--- src/rtl/matrix_loader_pkg.sv ---
// Shared coprocessor definitions: opcodes, matrix geometry, FSM states and opcode decode helpers.
// The matrix ALU imports the same package so both sides agree on operand layout.
package matrix_loader_pkg;

    localparam int MEM_AW    = 10;
    localparam int MAT_N     = 5;
    localparam int ELEM_W    = 8;
    localparam int MAT_ELEMS = MAT_N * MAT_N;
    localparam int MAT_W     = MAT_ELEMS * ELEM_W;

    localparam logic [3:0] OP_SOMA    = 4'b0011;
    localparam logic [3:0] OP_SUB     = 4'b0100;
    localparam logic [3:0] OP_MUL     = 4'b0101;
    localparam logic [3:0] OP_TRANSP  = 4'b0110;
    localparam logic [3:0] OP_OPOSTA  = 4'b0111;
    localparam logic [3:0] OP_ESCALAR = 4'b1000;
    localparam logic [3:0] OP_DET2    = 4'b1001;
    localparam logic [3:0] OP_DET3    = 4'b1010;
    localparam logic [3:0] OP_DET4    = 4'b1011;
    localparam logic [3:0] OP_DET5    = 4'b1100;

    typedef enum logic [2:0] {
        ST_IDLE   = 3'd0,
        ST_LOAD_A = 3'd1,
        ST_LOAD_B = 3'd2,
        ST_DRAIN  = 3'd3,
        ST_VALID  = 3'd4
    } state_t;

    // Only the element-wise binary ops and the matrix product consume operand B.
    function automatic logic needs_b(input logic [3:0] op);
        return (op == OP_SOMA) || (op == OP_SUB) || (op == OP_MUL);
    endfunction

    function automatic logic op_supported(input logic [3:0] op);
        return (op >= OP_SOMA) && (op <= OP_DET5);
    endfunction

endpackage

--- src/rtl/matrix_loader_if.sv ---
// Command, memory and ALU-facing signals of the matrix loader.
// master = loader side, slave = the host/memory/ALU environment around it.
interface matrix_loader_if;
    import matrix_loader_pkg::*;

    logic              start;
    logic [3:0]        opcode_in;
    logic [MEM_AW-1:0] addr_a;
    logic [MEM_AW-1:0] addr_b;
    logic [7:0]        escalar_in;
    logic              mem_rd;
    logic [MEM_AW-1:0] mem_addr;
    logic [7:0]        mem_rdata;
    logic [MAT_W-1:0]  matrizA;
    logic [MAT_W-1:0]  matrizB;
    logic [7:0]        data_escalar;
    logic [3:0]        opcode;
    logic              busy;
    logic              ack;
    logic              erro;

    modport master (
        input  start, opcode_in, addr_a, addr_b, escalar_in, mem_rdata, ack,
        output mem_rd, mem_addr, matrizA, matrizB, data_escalar, opcode, busy, erro
    );

    modport slave (
        output start, opcode_in, addr_a, addr_b, escalar_in, mem_rdata, ack,
        input  mem_rd, mem_addr, matrizA, matrizB, data_escalar, opcode, busy, erro
    );

endinterface

--- src/rtl/matrix_loader_shift_reg.sv ---
// 25-lane byte shift register: new bytes enter the top lane, every lane moves down one per shift,
// so after 25 shifts the first byte captured lands in lane 0 (row-major element 0).
module matrix_shift_reg
    import matrix_loader_pkg::*;
(
    input  logic              clk,
    input  logic              rst,
    input  logic              clr,
    input  logic              shift_en,
    input  logic [ELEM_W-1:0] din,
    output logic [MAT_W-1:0]  q
);

    logic [ELEM_W-1:0] r_lane [MAT_ELEMS];

    genvar gi;
    generate
        for (gi = 0; gi < MAT_ELEMS; gi++) begin : g_lane
            logic [ELEM_W-1:0] w_lane_in;

            if (gi == MAT_ELEMS - 1) begin : g_top
                assign w_lane_in = din;
            end else begin : g_inner
                assign w_lane_in = r_lane[gi+1];
            end

            always_ff @(posedge clk) begin
                if (rst || clr) begin
                    r_lane[gi] <= '0;
                end else if (shift_en) begin
                    r_lane[gi] <= w_lane_in;
                end
            end

            assign q[gi*ELEM_W +: ELEM_W] = r_lane[gi];
        end
    endgenerate

endmodule

--- src/rtl/matrix_loader.sv ---
// Matrix coprocessor front end: fetches operand matrices byte-by-byte from synchronous memory,
// presents them with the opcode to the ALU and holds them until the ALU acknowledges.
module matrix_loader
    import matrix_loader_pkg::*;
(
    input  logic      clk,
    input  logic      rst,
    matrix_loader_if.master bus
);

    localparam logic [4:0] CNT_LAST = 5'(MAT_ELEMS - 1);

    state_t            r_state;
    state_t            w_state_next;
    logic [4:0]        r_cnt;
    logic [MEM_AW-1:0] r_addr_a;
    logic [MEM_AW-1:0] r_addr_b;
    logic [3:0]        r_opcode;
    logic [7:0]        r_escalar;
    logic              r_erro;
    logic              r_cap_valid;
    logic              r_cap_is_b;

    logic              w_accept;
    logic              w_last;
    logic              w_mem_rd;
    logic [MEM_AW-1:0] w_mem_addr;
    logic              w_busy;
    logic [3:0]        w_opcode_out;

    assign w_accept = (r_state == ST_IDLE) && bus.start && op_supported(bus.opcode_in);
    assign w_last   = (r_cnt == CNT_LAST);

    always_ff @(posedge clk) begin
        if (rst) begin
            r_state <= ST_IDLE;
        end else begin
            r_state <= w_state_next;
        end
    end

    always_comb begin
        w_state_next = r_state;
        case (r_state)
            ST_IDLE:   if (w_accept) w_state_next = ST_LOAD_A;
            ST_LOAD_A: if (w_last)   w_state_next = needs_b(r_opcode) ? ST_LOAD_B : ST_DRAIN;
            ST_LOAD_B: if (w_last)   w_state_next = ST_DRAIN;
            ST_DRAIN:                w_state_next = ST_VALID;
            ST_VALID:  if (bus.ack)  w_state_next = ST_IDLE;
            default:                 w_state_next = ST_IDLE;
        endcase
    end

    always_comb begin
        w_mem_rd     = 1'b0;
        w_mem_addr   = '0;
        w_busy       = (r_state != ST_IDLE);
        w_opcode_out = 4'b0000;
        case (r_state)
            ST_LOAD_A: begin
                w_mem_rd   = 1'b1;
                w_mem_addr = r_addr_a + MEM_AW'(r_cnt);
            end
            ST_LOAD_B: begin
                w_mem_rd   = 1'b1;
                w_mem_addr = r_addr_b + MEM_AW'(r_cnt);
            end
            ST_VALID:  w_opcode_out = r_opcode;
            default:   ;
        endcase
    end

    // Issue counter, latched command and the one-cycle-delayed capture flag that
    // lines up with the memory's read latency.
    always_ff @(posedge clk) begin
        if (rst) begin
            r_cnt       <= '0;
            r_addr_a    <= '0;
            r_addr_b    <= '0;
            r_opcode    <= '0;
            r_escalar   <= '0;
            r_erro      <= 1'b0;
            r_cap_valid <= 1'b0;
            r_cap_is_b  <= 1'b0;
        end else begin
            r_erro      <= (r_state == ST_IDLE) && bus.start && !op_supported(bus.opcode_in);
            r_cap_valid <= w_mem_rd;
            r_cap_is_b  <= (r_state == ST_LOAD_B);
            if (w_accept) begin
                r_cnt     <= '0;
                r_addr_a  <= bus.addr_a;
                r_addr_b  <= bus.addr_b;
                r_opcode  <= bus.opcode_in;
                r_escalar <= bus.escalar_in;
            end else if (w_mem_rd) begin
                r_cnt <= w_last ? '0 : r_cnt + 5'd1;
            end
        end
    end

    matrix_shift_reg u_shift_a (
        .clk      (clk),
        .rst      (rst),
        .clr      (w_accept),
        .shift_en (r_cap_valid && !r_cap_is_b),
        .din      (bus.mem_rdata),
        .q        (bus.matrizA)
    );

    matrix_shift_reg u_shift_b (
        .clk      (clk),
        .rst      (rst),
        .clr      (w_accept),
        .shift_en (r_cap_valid && r_cap_is_b),
        .din      (bus.mem_rdata),
        .q        (bus.matrizB)
    );

    assign bus.mem_rd       = w_mem_rd;
    assign bus.mem_addr     = w_mem_addr;
    assign bus.busy         = w_busy;
    assign bus.opcode       = w_opcode_out;
    assign bus.data_escalar = r_escalar;
    assign bus.erro         = r_erro;

endmodule

--- src/flat_wrapper.sv ---
// flat-port wrapper written by rule: the top's interface ports become plain ports
module matrix_loader_flat import matrix_loader_pkg::*;
  (clk, rst, bus_start, bus_opcode_in, bus_addr_a, bus_addr_b, bus_escalar_in, bus_mem_rdata, bus_ack, bus_mem_rd, bus_mem_addr, bus_matrizA, bus_matrizB, bus_data_escalar, bus_opcode, bus_busy, bus_erro);
  matrix_loader_if bus_i ();
  input  logic clk;
  input  logic rst;
  input wire logic [$bits(bus_i.start)-1:0] bus_start;
  input wire logic [$bits(bus_i.opcode_in)-1:0] bus_opcode_in;
  input wire logic [$bits(bus_i.addr_a)-1:0] bus_addr_a;
  input wire logic [$bits(bus_i.addr_b)-1:0] bus_addr_b;
  input wire logic [$bits(bus_i.escalar_in)-1:0] bus_escalar_in;
  input wire logic [$bits(bus_i.mem_rdata)-1:0] bus_mem_rdata;
  input wire logic [$bits(bus_i.ack)-1:0] bus_ack;
  output wire logic [$bits(bus_i.mem_rd)-1:0] bus_mem_rd;
  output wire logic [$bits(bus_i.mem_addr)-1:0] bus_mem_addr;
  output wire logic [$bits(bus_i.matrizA)-1:0] bus_matrizA;
  output wire logic [$bits(bus_i.matrizB)-1:0] bus_matrizB;
  output wire logic [$bits(bus_i.data_escalar)-1:0] bus_data_escalar;
  output wire logic [$bits(bus_i.opcode)-1:0] bus_opcode;
  output wire logic [$bits(bus_i.busy)-1:0] bus_busy;
  output wire logic [$bits(bus_i.erro)-1:0] bus_erro;
  assign bus_i.start = bus_start;
  assign bus_i.opcode_in = bus_opcode_in;
  assign bus_i.addr_a = bus_addr_a;
  assign bus_i.addr_b = bus_addr_b;
  assign bus_i.escalar_in = bus_escalar_in;
  assign bus_i.mem_rdata = bus_mem_rdata;
  assign bus_i.ack = bus_ack;
  assign bus_mem_rd = bus_i.mem_rd;
  assign bus_mem_addr = bus_i.mem_addr;
  assign bus_matrizA = bus_i.matrizA;
  assign bus_matrizB = bus_i.matrizB;
  assign bus_data_escalar = bus_i.data_escalar;
  assign bus_opcode = bus_i.opcode;
  assign bus_busy = bus_i.busy;
  assign bus_erro = bus_i.erro;
  matrix_loader u_core (.clk(clk), .rst(rst), .bus(bus_i));
endmodule
--- config.mk ---
export PLATFORM = ihp-sg13g2
export DESIGN_NAME = matrix_loader_flat
export DESIGN_NICKNAME = d
export VERILOG_FILES = /design/src/rtl/matrix_loader_pkg.sv /design/src/rtl/matrix_loader_if.sv /design/src/rtl/matrix_loader_shift_reg.sv /design/src/rtl/matrix_loader.sv /design/src/flat_wrapper.sv
export SDC_FILE = /design/constraint.sdc
export NUM_CORES = 1
export LEC_CHECK = 0
export BUFFER_PORTS_ARGS = -buffer_cell sg13g2_buf_2
export CORE_AREA = 20 20 262 325
export CTS_CLUSTER_SIZE = 4
export DETAILED_ROUTE_END_ITERATION = 8
export DIE_AREA = 0 0 282 345
export GPL_ROUTABILITY_DRIVEN = 1
export PLACE_DENSITY = 0.77
export SLEW_MARGIN = 20
export SYNTH_ARGS = -nofsm -noshare
export SYNTH_HDL_FRONTEND = slang
export SYNTH_SLANG_ARGS = --single-unit
--- constraint.sdc ---
create_clock -name clk -period 1.5 [get_ports clk]
set_clock_uncertainty 0.1 [all_clocks]
set_input_delay 0.075 -clock clk [delete_from_list [all_inputs] [get_ports clk]]
set_output_delay 0.075 -clock clk [all_outputs]
set_load 0.03 [all_outputs]
==> Word level (Yosys, flattened, before mapping) <==
Memory sizes are Yosys's and may differ from the RTL's.
Index checks and enable logic that the tools add are counted.
{ "word_totals": {"regBits": 43, "latch_bits": 0, "mem_bits_rw": 400, "romBits": 0, "input_bits": 44, "wordCells": 162, "mem_count": 2} }
{ "mem_list": {"columns": ["name", "words", "width", "read_ports", "rd_clocked_by_memory_dff", "wr", "line", "source"], "rows": [
  ["u_core.u_shift_a.r_lane", 25, 8, 25, 0, 25, "matrix_loader_shift_reg.sv:14", "logic [ELEM_W-1:0] r_lane [MAT_ELEMS];"],
  ["u_core.u_shift_b.r_lane", 25, 8, 25, 0, 25, "matrix_loader_shift_reg.sv:14", null]
]} }
{ "classes": {"add_sub_neg": 3, "multipliers": 0, "n_div": 0, "n_lt_le_gt_ge": 2, "eq_ne": 12, "n_shift": 0, "mux": 68, "n_bitwise": 50, "reduce_logical": 16} }
{ "op_table": {"columns": ["cell", "n"], "rows": [
  ["$mux W8", 50],
  ["$or A1 B1 Y1", 50],
  ["$add A10 B5 Y10", 2],
  ["$pmux W10 S2", 1],
  ["$pmux W3 S5", 1],
  ["$mux W3", 4],
  ["$mux W1", 10],
  ["$eq A4 B3 Y1 const B", 2],
  ["$eq A3 B2 Y1 const B", 2],
  ["$logic_and A1 B1 Y1", 6],
  ["$add A5 B1 Y5 const B", 1],
  ["$eq A5 B5 Y1 const B", 1],
  ["$mux W5", 1],
  ["$eq A4 B2 Y1 const B", 1],
  ["$ge A4 B2 Y1 const B", 1],
  ["$le A4 B4 Y1 const B", 1],
  ["$mux W4", 1],
  ["$ne A2 B1 Y1 const B", 2],
  ["$ne A2 B2 Y1 const B", 2],
  ["$reduce_and A4 Y1", 1],
  ["$reduce_or A2 Y1", 2],
  ["$eq A3 B1 Y1 const B", 1],
  ["$eq A3 B3 Y1 const B", 1],
  ["$logic_not A3 Y1", 1],
  ["other kinds (3)", 6]
]} }

==> Longest topological paths before layout <==
Gate-level depths: netlist of run 1.
{ "logic_depth": {"word_depth": 7, "ltp_mapped": 13} }

==> Hierarchy <==
A second synthesis of run 1 with hierarchy kept.
{ "unflattened": {"hier_cells": 2070, "area_unflattened_um2": 37694.0} }
{ "by_module_without_submodules": {"columns": ["mod", "n_inst", "cells_each", "area_per_inst_um2", "seq_area_each_um2"], "rows": [
  ["matrix_shift_reg", 2, 870, 16485.6, 9797.8],
  ["matrix_loader", 1, 330, 4722.7, 2106.5]
]} }

==> Worst setup path after synthesis of run 1 <==
OpenSTA, ideal clock, no wires.
{ "synth_timing": {"kind": "register to output", "startpoint": "register u_core.r_state[1]", "endpoint": "output bus_mem_addr[5]", "arrival_time_ns": 1.623, "required_ns": 1.325, "setup_slack_ns": -0.298, "path_stages_with_launch": 11, "n_path_buf": 4, "path_cell_list": "dfrbpq_1 > buf_16 > nor2b_2 > buf_8 > nand2_2 > buf_8 > mux2_2 > and3_1 > or4_1 > buf_8 > nor4_1"} }
{ "synth_via": {"elab_chain_cells": 2, "word_cells_on_any_way": 3} }
{ "synth_lines": {"columns": ["element", "line", "source"], "rows": [
  ["start: declaration", "matrix_loader.sv:13", "state_t r_state;"],
  ["start signal: assignment", "matrix_loader.sv:38", "r_state <= w_state_next;"],
  ["$eq A3 B2 Y1 / $eq A3 B1 Y1 (equally long branches)", "matrix_loader.sv:59", "case (r_state)"],
  ["$pmux W10 S2 (*)", "matrix_loader.sv:59", null],
  ["end: declaration", "flat_wrapper.sv:15", "output wire logic [$bits(bus_i.mem_addr)-1:0] bus_mem_addr;"]
]} }
Mark *: on every way between the ends. The rest lies on a longest branch, timed or not.

==> Worst setup path in the final report of run 1 <==
{ "layout_timing": {"startpoint": "register u_core.r_state[1]", "endpoint": "output bus_mem_addr[7]"} }
The elaborated chain is that of the path after synthesis.

==> metrics.yaml, run 1 <==
run_status:
  status: "finished with violations"
  violations: "max-fanout violations, negative setup slack"
sta:
  setup_violations: 436
  hold_slack_ns: 0.141
  fin_crit_sh_pct: 139
  hold_viol_final: 0
  relSlewSlack_pct: 89.8
  setup_tns_ns: -47.29
  setup_ws_ns: -0.581
  drv_fanout: 1
  report.final.slew_viol_count: 0
  max_freq_ghz: 0.481
  min_period_ns: 2.08
  rsz0062_at_grt: "true"
  worst_slew_pin_slew_ns: 0.255
clocking:
  root_buffer: "buf_16"
  clk_pin_slew_ns: 0.02
  cts_tree: "built"
  clock-sinks: 443
  clockBufferDepth: 3
  numCtsBuffers: 128
  h-tree-depth: 4
  clkLatencyLatePin_ns: 0.33
critical_path:
  critical_path.slowest_cell: "or4_1"
  critPathKind: "reg2out"
  required_ns: 1.32
  crit_path_max_incr_delay_ns: 0.26
  end_kind: "output port"
  crit_top_cell: "buf_2"
  critPathMaxFanout: 4
  cp_top_family: "simple AND/OR/NAND/NOR gates"
  cp.arrival_ns: 1.91
  cp-start-kind: "register"
  cp_cell_sequence: "nor2b_2 -> buf_2 -> buf_2 -> nand2_2 -> mux2_2 -> and3_1 -> or4_1 -> and3_2 -> buf_2 -> nor3_2 -> buf_8"
  path_buf_inv: 4
drt:
  wl_per_cell_um: 27.2
  drc: 0
  via_count: 18400
  wl_metal4_um: 5080
  viasPerCell: 5.46
  routed_wl_um: 91300
  wl_metal2_um: 48200
  drtAntennaViolNets: 0
  routed-wl-metal3_um: 38000
  drtIter0Drc: 1288
  drtPass1Iterations: 7
die:
  tap_cells: 0
  core-area_um2: 72100
  fp-row-count: 79
  floorplan.die_area_um2: 97300
  fp.dieW_um: 282
  die_y_um: 345
  start_util_pct: 49.2
  ios: 469
placement:
  port_buffers: 468
  post-place-ws_ns: -0.176
  dpl_cell_area_um2: 44700
  hpwl_um: 67700
  place_congestion: 0.626
  dp_cells: 3152
pwr:
  p_per_area_nw_per_um2: 670
  p_leak_nw: 1740
  total_power_mw: 34.8
  peakVddDrop_uv: 42100
yosys:
  ys.flop_type: "dfrbpq_1"
  yosysWarnings: 3
  syn_area_per_cell_um2: 17.1
  synthCells: 2070
  yosysSeqAreaShare_pct: 61.2
  ys_ff_latch: 443
  syn_area_um2: 35400
  yosysUniqueCellTypes: 35
finish:
  nets: 3401
  syn2layout_area_growth_pct: 46.5
  fin_cells: 3363
  antenna_cells: 0
  fin_util_pct: 72.0
  fin_area_um2: 51900
  drive_above_1_share_pct: 23.9
global_routing:
  grt_usage_pct: 11.9
  grt_pass1_wl_um: 136000
  grt-ovfl-total: 0
  grt_pass1_vias: 18200
  antenna_found_initial: 0
  grt_max_degree: 17
job:
  drv_cap: 0
min_path:
  hold_class: "in2reg"
[path summary, 6_finish.rpt]
kind	from	end	slack [ns]	cells past startpoint
worst max-delay path	u_core.r_state[1]	bus_mem_addr[7]	-0.58	11
worst min-delay path	bus_opcode_in[3]	u_core.bus.erro	0.14	6
worst max register to register	u_core.r_state[1]	u_core.r_state[2]	-0.52	19
worst min register to register	u_core.u_shift_b.r_lane[0][81]	u_core.u_shift_b.r_lane[0][73]	0.19	2
[cell usage after synthesis (12+ instances only)]
cell | count | share of area, %
buf_4 | 38 | 1.6
buf_1 | 58 | 1.2
nor2_1 | 24 | 0.49
dfrbpq_1 | 443 | 61
xnor2_1 | 12 | 0.49
nand3_1 | 13 | 0.33
a21oi_1 | 45 | 1.2
o21ai_1 | 410 | 10
buf_8 | 17 | 1.1
buf_2 | 47 | 1.2
nand2_1 | 880 | 18
[routing by layer]
layer / GRT usage [%] / share of wire [%]
Metal2: 30.6 / 53
Metal3: 17.5 / 42
Metal4: 1.02 / 5.6
Metal5: 0 / 0.066
[logic make-up after synthesis]
kind of cell | synth area share [%]
other | 0.0205
multiplexers | 0.369
AND/OR/NAND/NOR | 20.3
buffers and inverters | 5.41
XOR/XNOR | 0.573
flip-flops | 61.2
AO/OA/AOI/OAI | 12.1
[cell usage in the layout (no fill, tap or decap), types with 3 or more instances in the layout]
cell type / instances
nor2_2: 6
buf_16: 134
tiehi: 443
nand2_1: 875
buf_4: 10
dfrbpq_1: 437
nor3_2: 3
a21o_1: 4
nor3_1: 7
buf_8: 67
dlygate4sd3_1: 43
nand3_1: 13
buf_2: 554
mux2_1: 4
nand3b_1: 4
nor2_1: 18
dfrbpq_2: 6
a221oi_1: 6
and3_1: 3
a21oi_2: 5
mux2_2: 3
inv_1: 10
nor4_1: 4
xnor2_1: 12
nand2_2: 6
a21oi_1: 40
and2_1: 11
o21ai_1: 410
buf_1: 203
[final cells by class]
class | count | area, um^2
Clock buffer | 135 | 5890
Multi-Input combinational cell | 1453 | 11900
Sequential cell | 443 | 21700
Tie cell | 443 | 3220
Clock inverter | 1 | 5.44
Timing Repair Buffer | 876 | 9110
Inverter | 12 | 74.4
Fill cell | 2976 | 20200
[repair_timing]
item                       4_1_cts  5_1_grt
hold endpoints to repair        53        0
setup endpoints to repair      284      439
hold buffers                    43        0
pin swaps                       26       12
resized for setup               74       17
setup buffers                   33        6
[power by group]
| part | switching (mW) | total [mW] | internal (mW) |
|---|---|---|---|
| Clock | 4.64 | 17.1 | 12.5 |
| Combinational | 0.908 | 1.49 | 0.585 |
| Sequential | 0.0495 | 16.2 | 16.2 |
| Total | 5.59 | 34.8 | 29.2 |
[worst register-to-register path, delay by kind of cell, from the launching register on]
family	cells	stage delay, ns
buffers and inverters	16	1.35
DFF	1	0.19
AOI/OAI and AO/OA	1	0.07
and+or+nand+nor	2	0.19
[flip-flops by register name, summed over array words and instances (netlist names)]
name / flops
u_core.u_shift_a.r_lane: 200
u_core.u_shift_b.r_lane: 200
u_core.r_addr_a: 10
u_core.r_addr_b: 10
u_core.bus.data_escalar: 8
u_core.r_cnt: 5
u_core.r_opcode: 4
u_core.r_state: 3
u_core.bus.erro: 1
u_core.r_cap_is_b: 1
u_core.r_cap_valid: 1
No activity file was read; power rests on OpenSTA's default activity.
==> run 2: changes to the inputs <==
--- a/config.mk
+++ b/config.mk
@@ -6,10 +6,10 @@
 export NUM_CORES = 1
 export LEC_CHECK = 0
 export BUFFER_PORTS_ARGS = -buffer_cell sg13g2_buf_2
-export CORE_AREA = 20 20 262 325
+export CORE_AREA = 30 30 272 335
 export CTS_CLUSTER_SIZE = 4
 export DETAILED_ROUTE_END_ITERATION = 8
-export DIE_AREA = 0 0 282 345
+export DIE_AREA = 0 0 302 365
 export GPL_ROUTABILITY_DRIVEN = 1
 export PLACE_DENSITY = 0.77
 export SLEW_MARGIN = 20
==> run 2 against run 1 <==
  * Non-clock buffer count shrank 3
  * Wire length grew 4.9%
  * Design area shrank 0.52%
  * Flip-flop and latch count is the same
  * Global-route usage shrank 0.89 points
  * Cell count shrank 0.12%
  * Largest cell class unchanged
  * Fmax grew 2.1%
  * The flow still finishes with violations (max-fanout violations, negative setup slack)
  * Critical endpoint unchanged
  * Register-to-register slack gained 0.20 ns
  * Critical path type unchanged
  * Core utilization shrank 1.3 points
  * Die area grew 13%
  * Via count shrank 1.0%
  * Critical path depth shrank 1
==> metrics.yaml, run 2 (synthesis results as in run 1) <==
run_status:
  violations: "max-fanout violations, negative setup slack"
  status: "finished with violations"
placement:
  hpwl_um: 73300  # +8.2%
  port_buffers: 468  # unchanged
  place_congestion: 0.615  # -1.8%
drt:
  routed_wl_um: 95800  # +4.9%
  wl_metal4_um: 3280  # -35%
  routed-wl-metal3_um: 45300  # +19%
  drtIter0Drc: 1183  # -8.2%
  viasPerCell: 5.41  # -0.89%
  drtPass1Iterations: 5  # -2
  drc: 0  # unchanged
  drtAntennaViolNets: 0  # unchanged
  wl_per_cell_um: 28.5  # +5.1%
  wl_metal2_um: 47300  # -2.0%
  via_count: 18200  # -1.0%
pwr:
  peakVddDrop_uv: 28400  # -33%
  switching_share_pct: 16.0  # -0.093 points
  clockPowerShare_pct: 49.2  # about the same
  p_per_area_nw_per_um2: 671  # +0.19%
  p_leak_nw: 1810  # +3.9%
  power_switching_mw: 5.54  # -0.91%
  seqPwrFrac_pct: 46.7  # about the same
  p_int_mw: 29.1  # -0.22%
  p_comb_share_pct: 4.0  # -0.3 points
die:
  start_util_pct: 48.5  # -0.61 points
  ios: 469  # unchanged
  floorplan.die_area_um2: 110000  # +13%
  tap_cells: 0  # unchanged
  fp-row-count: 80  # +1.3%
  fp.dieW_um: 302  # +7.1%
  core-area_um2: 73000  # +1.3%
  die_y_um: 365  # +5.8%
critical_path:
  critPathMaxFanout: 6  # +2
  required_ns: 1.32  # about the same
  cp-start-kind: "register"
  cp.arrival_ns: 1.86  # -0.05 ns
  end_kind: "output port"
  critPathKind: "reg2out"
  rrSetupSlack_ns: -0.32  # +0.20 ns
global_routing:
  grt-ovfl-total: 0  # unchanged
  antenna_found_initial: 0  # unchanged
  grtUsagemetal2_pct: 25.9  # -4.7 points
  grt_usage_pct: 11.0  # -0.89 points
  grt_max_degree: 17  # unchanged
  metal3_usage_pct: 18.5  # +1.0 points
  busiest_layer: "Metal2"
  grt_pass1_wl_um: 139000  # +2.2%
  use_metal4_pct: 0.222  # -0.80 points
  grt_pass1_vias: 18100  # -0.58%
sta:
  max_freq_ghz: 0.491  # +2.1%
  setup_ws_ns: -0.539  # +0.0423 ns
  fin_crit_sh_pct: 136  # -2.8 points
  drv_fanout: 1  # unchanged
  rsz0062_at_grt: "true"
  min_period_ns: 2.04  # -0.0423 ns
  report.final.slew_viol_count: 0  # unchanged
  relSlewSlack_pct: 87.0  # -2.9 points
  worst_slew_pin_slew_ns: 0.327  # +0.0722 ns
  hold_slack_ns: 0.0720  # -0.0686 ns
  hold_viol_final: 0  # unchanged
  setup_violations: 438  # +0.46%
clocking:
  clockBufferDepth: 3  # unchanged
  h-tree-depth: 4  # unchanged
  root_buffer: "buf_16"
  numCtsBuffers: 128  # unchanged
  cts_tree: "built"
  clk_pin_slew_ns: 0.02  # about the same
  clock-sinks: 443  # unchanged
  clkLatencyLatePin_ns: 0.33  # about the same
finish:
  multi_input_area_um2: 11900  # -0.43%
  final_common_cell: "nand2_1"
  reg_top3: "u_core.u_shift_a.r_lane: 200 flops, u_core.u_shift_b.r_lane: 200 flops"
  nets: 3398  # -0.088%
  syn2layout_area_growth_pct: 45.8
  drive_above_1_share_pct: 22.9  # -1.0 points
  fin_util_pct: 70.8  # -1.3 points
  nFillCells: 3066  # +3.0%
  seqCellArea_um2: 21700  # about the same
  antenna_cells: 0  # unchanged
  final_cell_mix: "nand2_1, buf_2, tiehi, dfrbpq_1, o21ai_1"
job:
  drv_cap: 0  # unchanged
min_path:
  hold_class: "in2reg"
-- run 2: cell count changes in the layout (fill, tap and decap cells not counted), moves of 4 or more --
cell and change:
nand2_2 -4, nand2_1 +4, buf_8 -8, buf_1 +17, buf_2 -13
-- run 2: stage by stage --
step           setup WS, ns  std cells  cell area (um^2)  power (mW)  TNS, ns
2_1_floorplan        -0.121       2512             38700        17.0   -0.396
3_3_place_gp         -0.181       3162             44700        17.5   -44.57
3_5_place_dp         -0.342       3171             44800        17.5   -71.31
4_1_cts              -0.479       3354             51500        34.6   -57.47
5_1_grt              -0.655       3359             51700        35.3   -93.47
6_report             -0.539       3359             51700        34.7   -64.54
-- run 2: worst paths after layout --
| path | from | end | depth (start not counted) |
|---|---|---|---|
| setup reg to reg | u_core.r_state[1] | u_core.u_shift_b.r_lane[0][54] | 12 |
| hold / removal | bus_opcode_in[3] | u_core.bus.erro | 5 |
| hold reg to reg | u_core.u_shift_b.r_lane[0][105] | u_core.u_shift_b.r_lane[0][97] | 2 |
| setup / recovery | u_core.r_state[1] | bus_mem_addr[7] | 10 |
-- run 2: final cells by class --
| class | count | area share (%) |
|---|---|---|
| Clock buffer | 134 | 11.4 |
| Clock inverter | 1 | 0.0105 |
| Inverter | 12 | 0.137 |
| Multi-Input combinational cell | 1453 | 23.0 |
| Sequential cell | 443 | 42.0 |
| Tie cell | 443 | 6.22 |
| Timing Repair Buffer | 873 | 17.2 |
-- run 2: routing by layer --
metal   part of all wire [%]  vias to the layer above
Metal1                     -                     9254
Metal2                    49                     8357
Metal3                    47                      569
Metal4                   3.4                        4
Metal5                 0.049                        -
-- run 2: timing repair --
action                                  CTS  global route
hold endpoints to repair                 52             0
endpoints found under the setup margin  440           447
pin swaps                                11            11
hold buffers                             43             0
gates resized for setup                  39            19
gates cloned                              0             0
setup buffers                             5             5
-- run 2: critical path: stages, from the launching register on --
cell and delay (ns):
dfrbpq_2 0.18, nor2b_2 0.17, buf_1 0.12, a221oi_1 0.11, a21oi_1 0.12, a221oi_1 0.09
or4_1 0.30, and3_2 0.14, buf_2 0.08, nor3_2 0.10, buf_8 0.11
-- run 2: power by group through the flow --
stage	Clock [mW]	Combinational, mW	Sequential [mW]
3_3_place_gp	0	1.17	16.3
6_report	17.1	1.40	16.2
3_5_place_dp	0	1.21	16.3
2_1_floorplan	0	0.715	16.3
5_1_grt	17.6	1.52	16.2
4_1_cts	17.1	1.32	16.2
==> run 3: changes to the inputs <==
--- a/config.mk
+++ b/config.mk
@@ -11,7 +11,7 @@
 export DETAILED_ROUTE_END_ITERATION = 8
 export DIE_AREA = 0 0 302 365
 export GPL_ROUTABILITY_DRIVEN = 1
-export PLACE_DENSITY = 0.77
+export PLACE_DENSITY = 0.88
 export SLEW_MARGIN = 20
 export SYNTH_ARGS = -nofsm -noshare
 export SYNTH_HDL_FRONTEND = slang
==> run 3 against run 2 <==
  * Worst setup slack improved by 0.0048 ns
  * The run still ends with max-fanout violations, negative setup slack unresolved
  * Core utilization increased by 1.2 points
  * Non-clock buffer count is 1 lower
  * Largest cell class unchanged
  * Fmax is 0.24% higher
  * Sequential share of layout area fell by 0.67 points
  * Total power rose by 2.2%
  * Critical endpoint is now bus_mem_addr[6]
==> metrics.yaml, run 3 (synthesis results as in run 1) <==
die:
  fp-row-count: 80  # unchanged
  floorplan.die_area_um2: 110000  # unchanged
  start_util_pct: 48.5  # unchanged
  die_y_um: 365  # unchanged
  fp.dieW_um: 302  # unchanged
  ios: 469  # unchanged
  core-area_um2: 73000  # unchanged
  tap_cells: 0  # unchanged
drt:
  drtIter0Drc: 2542  # +110%
  drtPass1Iterations: 5  # unchanged
  viasPerCell: 6.41  # +18%
  wl_metal4_um: 14200  # +330%
  via_count: 21500  # +18%
  wl_metal2_um: 60000  # +27%
  drc: 0  # unchanged
  wl_per_cell_um: 37.8  # +33%
  routed_wl_um: 127000  # +33%
  routed-wl-metal3_um: 52700  # +16%
  drtAntennaViolNets: 0  # unchanged
sta:
  rsz0062_at_grt: "true"
  hold_viol_final: 0  # unchanged
  max_freq_ghz: 0.492  # +0.24%
  hold_slack_ns: 0.0869  # +0.0149 ns
  drv_fanout: 1  # unchanged
  setup_ws_ns: -0.534  # +0.00482 ns
  relSlewSlack_pct: 88.1  # +1.1 points
  report.final.slew_viol_count: 0  # unchanged
  min_period_ns: 2.03  # -0.00482 ns
  fin_crit_sh_pct: 136  # -0.32 points
  setup_violations: 383  # -13%
  worst_slew_pin_slew_ns: 0.298  # -0.0288 ns
critical_path:
  critical_path.slowest_cell: "or4_1"
  required_ns: 1.32  # about the same
  critPathKind: "reg2out"
  crit_path_max_incr_delay_ns: 0.25  # -0.05 ns
  rr_startpoint: "u_core.r_state[1]"
  cp-start-kind: "register"
  path_buf_inv: 4  # +1
  cp-endpoint: "bus_mem_addr[6]"
  crit_cells: 11  # +1
  cp_cell_sequence: "buf_2 -> nand2b_2 -> buf_1 -> o21ai_1 -> and2_1 -> a221oi_1 -> or4_1 -> buf_8 -> xnor2_1 -> nor2_2 -> buf_4"
  cp_top_family: "simple AND/OR/NAND/NOR gates"
  r2r_cells: 14  # +2
  rrSetupSlack_ns: -0.25  # +0.07 ns
  critPathMaxFanout: 5  # -1
  rr_endpoint: "u_core.u_shift_a.r_lane[0][51]"
  end_kind: "output port"
  worstSetupStartpoint: "u_core.r_state[1]"
  cp.arrival_ns: 1.86  # about the same
finish:
  syn2layout_area_growth_pct: 48.1
  fin_area_um2: 52500  # +1.6%
  final_common_cell: "nand2_1"
  nets: 3397  # -0.029%
  final_cell_mix: "nand2_1, buf_2, tiehi, dfrbpq_1, o21ai_1"
  antenna_cells: 0  # unchanged
  reg_top3: "u_core.u_shift_a.r_lane: 200 flops, u_core.u_shift_b.r_lane: 200 flops"
  drive_above_1_share_pct: 25.6  # +2.7 points
clocking:
  clkLatencyLatePin_ns: 0.34  # about the same
  clock-sinks: 443  # unchanged
  clockBufferDepth: 3  # unchanged
  clk_pin_slew_ns: 0.02  # about the same
  numCtsBuffers: 128  # unchanged
  root_buffer: "buf_16"
  cts_tree: "built"
  h-tree-depth: 4  # unchanged
global_routing:
  antenna_found_initial: 0  # unchanged
  grt_pass1_wl_um: 169000  # +22%
  grt_pass1_vias: 19800  # +9.7%
  grt_usage_pct: 13.7  # +2.7 points
  grt_max_degree: 17  # unchanged
  grt-ovfl-total: 0  # unchanged
placement:
  place_congestion: 0.627  # +1.9%
  hpwl_um: 71900  # -1.9%
  port_buffers: 468  # unchanged
  dpl_cell_area_um2: 44900  # +0.22%
run_status:
  violations: "max-fanout violations, negative setup slack"
  status: "finished with violations"
job:
  drv_cap: 0  # unchanged
min_path:
  min_path_cells: 5  # unchanged
  hold_class: "in2reg"
  hp-start: "bus_opcode_in[3]"
pwr:
  p_per_area_nw_per_um2: 675  # +0.55%
  p_leak_nw: 1850  # +2.4%
  peakVddDrop_uv: 22700  # -20%
run 3: changes by cell type in the layout (fill, tap and decap cells not counted), moves of 2 or more:
cell     before  now
buf_1       220  165
buf_8        59   95
nand2_1     879  851
nand2_2       2   30
buf_4        11   33
buf_2       541  538
a21oi_1      43   41
a21oi_2       2    4
nor2_1       21   19
nor2_2        3    5
run 3: area by class of cell:
type,instances,area [um^2]
clock buffer,134,5890
clock inverter,1,5.44
fill,2647,20500
inverter,12,72.6
multi-input combinational,1453,12000
sequential,443,21700
tie,443,3220
timing repair buffer,872,9600
run 3: per-stage QoR:
stage	instances	power [mW]	setup TNS, ns	setup slack (ns)	util (%)
final	3358	35.4	-35.19	-0.534	71.9
after global routing	3358	35.9	-74.34	-0.649	71.9
after global placement	3146	17.5	-6.64	-0.0835	61.3
after floorplan	2512	17.0	-0.396	-0.121	-
after CTS	3346	34.9	-12.93	-0.472	71.3
after detailed placement	3158	17.5	-54.40	-0.382	61.5
run 3: routing by layer:
layer	share of wire, %	track usage [%]	vias to the layer above
Metal1	-	-	9266
Metal2	47	34.5	10500
Metal3	41	20.4	1726
Metal4	11	1.48	40
Metal5	0.13	0	-
run 3: how the worst min path moves through the flow:
stage | to | slack, ns
after detailed placement | u_core.u_shift_b.r_lane[1][70] | 0.15
final | u_core.bus.erro | 0.09
after global routing | u_core.bus.erro | 0.08
after global placement | u_core.u_shift_a.r_lane[1][64] | 0.14
after floorplan | u_core.u_shift_a.r_lane[1][64] | 0.07
after CTS | u_core.r_state[0] | 0.01
run 3: report_power, final:
group	internal, mW	total, mW	switching, mW
sequential	16.1	16.2	0.0575
clock	12.5	17.6	5.14
combinational	0.605	1.63	1.02
total	29.2	35.4	6.21
run 3: timing repair:
action,4_1_cts,5_1_grt
gates resized for setup,111,83
pin swaps,26,38
setup buffers,11,13
hold buffers,43,1
endpoints found under the hold margin,54,1
setup endpoints to repair,385,441
run 3: worst register-to-register path: stages, from the launching register on:
cell and delay [ns]:
dfrbpq_2 0.19, buf_1 0.07, nor3_1 0.12, and2_1 0.13, buf_1 0.08, buf_2 0.09
nand2_2 0.06, nand2b_2 0.05, nor3_2 0.04, buf_8 0.08, buf_8 0.09, buf_8 0.09
buf_8 0.09, buf_2 0.10, o21ai_1 0.20
